`config.mk`:
```
export PLATFORM = ihp-sg13g2
export DESIGN_NAME = store_drain_unit
export DESIGN_NICKNAME = d
export VERILOG_FILES = /design/src/rtl/store_drain_unit.sv
export SDC_FILE = /design/constraint.sdc
export NUM_CORES = 1
export LEC_CHECK = 0
export BUFFER_PORTS_ARGS = -buffer_cell sg13g2_buf_2
export CAP_MARGIN = 40
export CORE_MARGIN = 20
export CORE_UTILIZATION = 40
export CTS_CLUSTER_DIAMETER = 40
export DETAILED_ROUTE_END_ITERATION = 6
export GPL_TIMING_DRIVEN = 0
export PLACE_DENSITY = 0.76
export SYNTH_ARGS = -nofsm -noshare
export SYNTH_HDL_FRONTEND = slang
export SYNTH_SLANG_ARGS = --single-unit
```
`constraint.sdc`:
```
create_clock -name clk -period 1.3 [get_ports clk]
set_input_delay 0.13 -clock clk [delete_from_list [all_inputs] [get_ports clk]]
set_output_delay 0.13 -clock clk [all_outputs]
set_load 0.02 [all_outputs]
```
`src/rtl/store_drain_unit.sv`:
```
// store_drain_unit: drains released store-queue entries into registered memory write requests,
// bounding outstanding writes and serialising store-conditionals.
module store_drain_unit #(
   parameter int MAX_OUTSTANDING = 4,
   parameter int SUBUNIT_W = 2
) (
   input  logic                 clk,
   input  logic                 rst,
   input  logic                 sq_valid,
   input  logic [31:0]          sq_addr,
   input  logic [3:0]           sq_be,
   input  logic [31:0]          sq_data,
   input  logic [SUBUNIT_W-1:0] sq_subunit_id,
   input  logic                 sq_is_amo_sc,
   output logic                 sq_pop,
   input  logic                 fence_req,
   output logic                 mem_req_valid,
   input  logic                 mem_req_ready,
   output logic [31:0]          mem_req_addr,
   output logic [3:0]           mem_req_be,
   output logic [31:0]          mem_req_data,
   output logic [SUBUNIT_W-1:0] mem_req_subunit,
   output logic                 mem_req_sc,
   input  logic                 mem_ack,
   input  logic                 mem_sc_rsp_valid,
   input  logic                 mem_sc_rsp_fail,
   output logic                 sc_result_valid,
   output logic [31:0]          sc_result,
   output logic                 drain_empty,
   output logic                 protocol_error
);
   localparam int CW = $clog2(MAX_OUTSTANDING + 1);
   typedef enum logic {IDLE, SC_WAIT} state_t;
   typedef logic [CW:0] sum_t;
   state_t state_q, state_d;
   logic [CW-1:0] cnt_q, cnt_d;
   logic req_valid_q, req_valid_d, req_sc_q, req_sc_d;
   logic [31:0] req_addr_q, req_addr_d, req_data_q, req_data_d;
   logic [3:0] req_be_q, req_be_d;
   logic [SUBUNIT_W-1:0] req_sub_q, req_sub_d;
   logic sc_valid_q, sc_valid_d, sc_fail_q, sc_fail_d, perr_q, perr_d;
   logic room, pop, load, accept, inc, dec;
   always_comb begin
      // a buffered non-SC request counts against the limit before it is accepted
      room = ((sum_t'(cnt_q) + sum_t'(req_valid_q & ~req_sc_q)) < sum_t'(MAX_OUTSTANDING))
             | sq_is_amo_sc | (sq_be == 4'b0);
      pop = ~rst & sq_valid & ~fence_req & (state_q == IDLE) & (~req_valid_q | mem_req_ready) & room;
      load = pop & (sq_is_amo_sc | (|sq_be));
      accept = req_valid_q & mem_req_ready;
      inc = accept & ~req_sc_q;
      dec = mem_ack & (cnt_q != '0);
      cnt_d = cnt_q + CW'(inc) - CW'(dec);
      req_valid_d = load | (req_valid_q & ~mem_req_ready);
      req_addr_d = load ? sq_addr : req_addr_q;
      req_be_d = load ? sq_be : req_be_q;
      req_data_d = load ? sq_data : req_data_q;
      req_sub_d = load ? sq_subunit_id : req_sub_q;
      req_sc_d = load ? sq_is_amo_sc : req_sc_q;
      state_d = (pop & sq_is_amo_sc) ? SC_WAIT :
                ((state_q == SC_WAIT) & mem_sc_rsp_valid) ? IDLE : state_q;
      sc_valid_d = (state_q == SC_WAIT) & mem_sc_rsp_valid;
      sc_fail_d = sc_valid_d ? mem_sc_rsp_fail : sc_fail_q;
      perr_d = perr_q | (mem_ack & (cnt_q == '0)) | (mem_sc_rsp_valid & (state_q == IDLE));
   end
   always_ff @(posedge clk) begin
      if (rst) begin
         state_q <= IDLE;
         cnt_q <= '0;
         req_valid_q <= 1'b0;
         sc_valid_q <= 1'b0;
         sc_fail_q <= 1'b0;
         perr_q <= 1'b0;
      end else begin
         state_q <= state_d;
         cnt_q <= cnt_d;
         req_valid_q <= req_valid_d;
         sc_valid_q <= sc_valid_d;
         sc_fail_q <= sc_fail_d;
         perr_q <= perr_d;
      end
   end
   always_ff @(posedge clk) begin
      req_addr_q <= req_addr_d;
      req_be_q <= req_be_d;
      req_data_q <= req_data_d;
      req_sub_q <= req_sub_d;
      req_sc_q <= req_sc_d;
   end
   assign sq_pop = pop;
   assign mem_req_valid = req_valid_q;
   assign mem_req_addr = req_addr_q;
   assign mem_req_be = req_be_q;
   assign mem_req_data = req_data_q;
   assign mem_req_subunit = req_sub_q;
   assign mem_req_sc = req_sc_q;
   assign sc_result_valid = sc_valid_q;
   assign sc_result = {31'b0, sc_fail_q};
   assign protocol_error = perr_q;
   assign drain_empty = ~req_valid_q & (cnt_q == '0) & (state_q == IDLE);
endmodule

```
==> flow_metrics.tcl, run 1 <==
set metrics [dict create \
    yosysMostFrequentCell "dfrbpq_1" \
    synthDominantCellAreaShare_pct 62.44 \
    clk_path_buf_depth 2 \
    synth.cells.most_frequent "dfrbpq_1 (79), mux2_1 (70), buf_1 (32)" \
    syn-instance-count 241 \
    design.final.nets 687 \
    fp.dieH_um 164.5 \
    fanout_violations 1 \
    grt_first_pass_wirelength_mm 22.47 \
    clock.fmax_ghz 0.8107 \
    rr_worst_depth 8 \
    dieArea_um2 27050 \
    number_of_global_route_vias_before_repair 2957 \
    power.ir.vdd_worst_mv 8.116 \
    tritoncts_num_sinks 79 \
    post-synth-top-area-cell "dfrbpq_1" \
    grt_remaining_overflow 0 \
    worst_setup_hold_path_clk_slew_ps 30 \
    detail-route-antenna-nets 0 \
    status "complete, but fails checks" \
    ys_top_cells_by_area "dfrbpq_1 (62%), mux2_1 (20%), buf_16 (5.1%), buf_1 (3.7%), nand2_1 (0.82%)" \
    detailedRoute.firstIterationViolations 89 \
    synth.yosys.warnings 1 \
    detailroute.wirelength.metal4_um 64 \
    fp.dieW_um 164.5 \
    layout-area-overhead-vs-synth_pct 64.52 \
    netlist-cell-type-count 25 \
    metal3_wire_len_mm 6.315 \
    multi_input_comb_area_um2 1704 \
    hpwl_mm 11.25 \
    final-hold-violation-count 0 \
    startpoint_type "input pin" \
    detail_route.wirelength_mm 15.51 \
    transition_at_the_pin_with_the_smallest_max_transition_slack_ps 191.8 \
    pin_count 187 \
    syn-mean-instance-area_um2 25.72 \
    grt_max_degree 17 \
    power.static_leakage_nw 405.2 \
    timing.setup.critical_path_class "in -> reg" \
    drt_drc_violations_left 0 \
    cts.htree.levels 4 \
    initial_util_pct 41.22 \
    clk_root_buffer_cell "buf_4" \
    post_synthesis_sequential_element_count 79 \
    maxCapViolCount 0 \
    postLayoutCellArea_um2 10200 \
    dr_total_vias 2691 \
    whs_path_depth 3 \
    fp.coreArea_um2 15040 \
    register_area_um2 3872 \
    timing.slew.headroom_pct 92.35 \
    post-place-cells 511 \
    data_required_critical_path_ps 1510 \
    vias_per_cell 4.433 \
    metal2_length_mm 9.134 \
    cp-end-kind "flip-flop" \
    ys_seq_area_share_pct 62.44 \
    tritoncts "done" \
    floorplan.rows 32 \
    power_per_cell_area_nw_per_um2 679.9 \
    drt-pass1-iter-count 4 \
    globalplace.congestion 0.5657 \
    antennaDiodeCount 0 \
    drive_gt1_share_pct 31.63 \
    grt_antenna_before_repair 0 \
    failed_checks "max-fanout violations" \
    finalSetupViolCount 0 \
    track_usage_pct 7.744 \
    dpl-instance-area_um2 8437 \
    cts_buffers 17 \
    n_tap_cell 0 \
    layout.cells.non_filler 607 \
    synth_ff_type "dfrbpq_1" \
    report.final.slew_viol_count 0 \
    path_class_of_the_lowest_slack_min_delay_path "in -> reg" \
    clk_latency_ps 330 \
    final.min_clock_period_ps 1233 \
    report.power.total_w 0.006933 \
    fill_count 658 \
    io_buffer_count 154 \
    skew_ps 3.118 \
    cp.arrival_ps 1450 \
    dr_wl_cell_um 25.56 \
    cp_max_fo 8 \
    synthesis.area_um2 6198 \
    min_period_over_period_pct 94.88 \
]
-- critical path, stage by stage --
cell and delay, ps:
dlygate4sd3_1 360, buf_2 80, or4_1 230, nor2_1 60, or2_1 90, nor2_2 40
buf_8 120, buf_16 90, buf_8 80, mux2_1 150
-- flip-flops by register name, summed over array words and instances, names as in the netlist --
name	flops
sc_fail_q	1
mem_req_valid	1
mem_req_sc	1
mem_req_be	4
mem_req_subunit	2
sc_result_valid	1
mem_req_data	32
protocol_error	1
mem_req_addr	32
state_q	1
cnt_q	3
-- cells in the final DEF (no fill, tap or decap), types with 5 or more instances in the layout --
cell,n
buf_16,7
mux2_1,70
nor2_1,7
buf_1,37
dlygate4sd3_1,74
inv_1,5
buf_2,154
buf_8,25
tielo,31
dfrbpq_1,78
nand2_1,7
tiehi,79
-- cell families after synthesis --
logic type | count (synthesis) | share of synthesized area [%]
DFF | 79 | 62.44
muxes | 70 | 20.49
buffers and inverters | 45 | 9.982
and+or+nand+nor | 33 | 4.742
AOI/OAI and AO/OA | 10 | 1.639
xor gates and xnor gates | 2 | 0.4684
other | 2 | 0.2342
-- metal layers --
metal	global-route usage [%]	part of all wire, %
Metal5	0	0
Metal4	0	0.41
Metal3	11.05	41
Metal2	21.10	59
-- repair_timing --
action / in CTS / in global routing
hold buffers: 74 / 0
hold endpoints to repair: 74 / 0
setup buffers: 2 / 2
resized for setup: 16 / 8
endpoints found under the setup margin: 57 / 57
pin swaps: 2 / 4
-- stage by stage --
| stage | hold slack (ps) | setup WS (ps) | utilization [%] | setup TNS [ps] |
|---|---|---|---|---|
| floorplan | 228.4 | 136.8 | - | 0 |
| global placement | 262.1 | 43.29 | 55.72 | 0 |
| detailed placement | 249.6 | -410.0 | 56.11 | -21210 |
| CTS | 45.42 | 9.884 | 67.31 | 0 |
| global route | 45.18 | -1.949 | 67.81 | -1.949 |
| finish | 56.32 | 66.54 | 67.81 | 0 |
-- power by group --
group	switching (W)	internal (W)	total, W
logic	0.000648	0.000723	0.00137
clock network	0.000611	0.000929	0.00154
registers	0.000163	0.00386	0.00402
total	0.00142	0.00551	0.00693
-- cell type report --
type,count,share of cell area [%]
Buffer,41,5.854
Timing Repair Buffer,240,27.53
Multi-Input combinational cell,115,16.71
Clock buffer,17,3.843
Clock inverter,1,0.05338
Tie cell,110,7.829
Sequential cell,79,37.97
Inverter,4,0.2135
-- final timing paths --
kind                   from         endpoint  slack [ps]
setup / recovery   sq_be[2]  mem_req_addr[0]          70
hold / removal      mem_ack   protocol_error          60
setup reg to reg    state_q  mem_req_addr[0]          70
hold reg to reg   sc_fail_q        sc_fail_q         300
Power figures use the tool's default switching activity.
==> inputs of run 2 (changes only) <==
- PLACE_DENSITY: 0.76 -> 0.79
- clock period: 1.3 -> 1.1 ns (I/O delays scaled with it)
==> run 2 against run 1 <==
  * The flow finishes with violations (max-fanout violations, negative setup slack)
  * Design area rose by 6.0%
  * Total power rose by 22%
  * Global-route usage rose by 0.71 points
  * Combinational power rose by 24%
  * Final cell count rose by 4.6%
  * Via count rose by 5.1%
  * Core utilization rose by 4.1 points
  * Critical path type is now reg -> reg
==> flow_metrics.tcl, run 2 (same netlist as run 1, synthesis figures left out) <==
set metrics [dict create \
    status "complete, but fails checks" \
    failed_checks "max-fanout violations, negative setup slack" \
    final-hold-violation-count 0 \
    clock.fmax_ghz 0.8613 \
    setup_ws_post_layout_ps -61.01 \
    io_buffer_count 154 \
    cp-end-kind "flip-flop" \
    register_area_um2 3877 \
    path_class_of_the_lowest_slack_min_delay_path "in -> reg" \
    global_route.usage.metal3_pct 11.37 \
    grt_first_pass_wirelength_mm 24.50 \
    worst_setup_hold_path_clk_slew_ps 30 \
    clk_path_buf_depth 2 \
    startpoint_type "flip-flop" \
    grtUsagemetal4_pct 0 \
    initial_util_pct 41.22 \
    cp.arrival_ps 1380 \
    drive_gt1_share_pct 32.60 \
    pin_count 187 \
    design.final.nets 701 \
    detail-route-antenna-nets 0 \
    tritoncts_num_sinks 79 \
    power.ir.vdd_worst_mv 8.130 \
    fp.dieW_um 164.5 \
    drt-pass1-iter-count 4 \
    maxCapViolCount 0 \
    fp.dieH_um 164.5 \
    detailedRoute.firstIterationViolations 121 \
    power_per_cell_area_nw_per_um2 784.9 \
    drt_drc_violations_left 0 \
    postLayoutCellArea_um2 10810 \
    fill_count 601 \
    detail_route.wirelength_mm 16.73 \
    cts.htree.levels 4 \
    dr_total_vias 2829 \
    grt_remaining_overflow 0 \
    r2r_slack_ps -60 \
    tritoncts "done" \
    fp.coreArea_um2 15040 \
    dieArea_um2 27050 \
    rsz0062_at_grt "true" \
    clk_latency_ps 330 \
    data_required_critical_path_ps 1310 \
    holdWs_ps 57.50 \
    grt_max_degree 17 \
    dr_wl_cell_um 26.34 \
    timing.slew.headroom_pct 92.37 \
    transition_at_the_pin_with_the_smallest_max_transition_slack_ps 191.3 \
    power.static_leakage_nw 388.9 \
    multi_input_comb_area_um2 1716 \
    track_usage_pct 8.457 \
    skew_ps 2.868 \
    floorplan.rows 32 \
    vias_per_cell 4.455 \
    layout.cells.most_common "buf_2" \
    clk_root_buffer_cell "buf_4" \
    dpl-instance-area_um2 8439 \
    finalSetupViolCount 70 \
    number_of_global_route_vias_before_repair 3157 \
    n_tap_cell 0 \
    cts_buffers 17 \
    timing.setup.critical_path_class "reg -> reg" \
    cp_max_fo 8 \
    globalplace.congestion 0.5672 \
    layout-area-overhead-vs-synth_pct 74.39 \
    report.final.slew_viol_count 0 \
    final_cell_mix "buf_2 (153), tiehi (79), dfrbpq_1 (75), dlygate4sd3_1 (75), mux2_1 (70)" \
    min_period_over_period_pct 105.5 \
    final.min_clock_period_ps 1161 \
    grt_antenna_before_repair 0 \
    antennaDiodeCount 0 \
    hpwl_mm 11.75 \
    global_route_layer_with_the_greatest_usage "Metal2" \
    grt_use_metal2_pct 23.96 \
    fanout_violations 1 \
]
[run 2: cell types whose count changed in the layout (fill, tap and decap cells not counted), sizes merged]
cell,change
dlygate4sd3,+1
buf,+27
[run 2: critical path: stages, from the launching register on]
cell	delay [ps]
dfrbpq_2	190
nand2b_1	50
nand4_1	130
or2_1	150
nor2_2	70
buf_8	130
buf_16	90
buf_16	70
mux2_1	160
[run 2: final timing paths]
check                     endpoint          start  depth (start not counted)
hold / removal      protocol_error        mem_ack                          3
setup / recovery  mem_req_addr[30]  mem_req_valid                          8
setup reg to reg  mem_req_addr[30]  mem_req_valid                          8
hold reg to reg          sc_fail_q      sc_fail_q                          2
[run 2: power by group]
part	switching, W	internal, W	total (W)
clock network	0.000779	0.00124	0.00202
logic	0.000793	0.000909	0.00170
registers	0.000199	0.00456	0.00476
total	0.00177	0.00671	0.00848
[run 2: repair_timing]
item / CTS / global route
setup buffers: 19 / 0
endpoints found under the setup margin: 71 / 72
pin swaps: 6 / 2
hold endpoints to repair: 74 / 0
hold buffers: 75 / 0
resized for setup: 38 / 14
[run 2: stage by stage]
step | total power [W] | util (%) | std cells | setup slack, ps | TNS (ps)
after floorplan | 0.005543 | - | 349 | -18.30 | -1281
after global placement | 0.006170 | 55.73 | 503 | -121.4 | -8081
after detailed placement | 0.006214 | 56.12 | 511 | -614.0 | -36960
after CTS | 0.008473 | 70.77 | 635 | -97.08 | -5566
after global routing | 0.008817 | 71.88 | 635 | -177.0 | -10630
final | 0.008483 | 71.88 | 635 | -61.01 | -3270
[run 2: metal layers]
metal   wire length, um  up-vias  share of wire (%)
Metal3             6323       39                 38
Metal4              219        2                1.3
Metal5                0        -                  0
Metal1                -     1527                  -
Metal2            10180     1261                 61
[run 2: area by class of cell]
cell class / instances / area share, %
inverter: 4 / 0.2182
buffer: 41 / 5.523
clock buffer: 31 / 4.566
multi-input combinational: 115 / 15.88
timing repair buffer: 254 / 30.50
sequential: 79 / 35.87
tie: 110 / 7.386
clock inverter: 1 / 0.05036
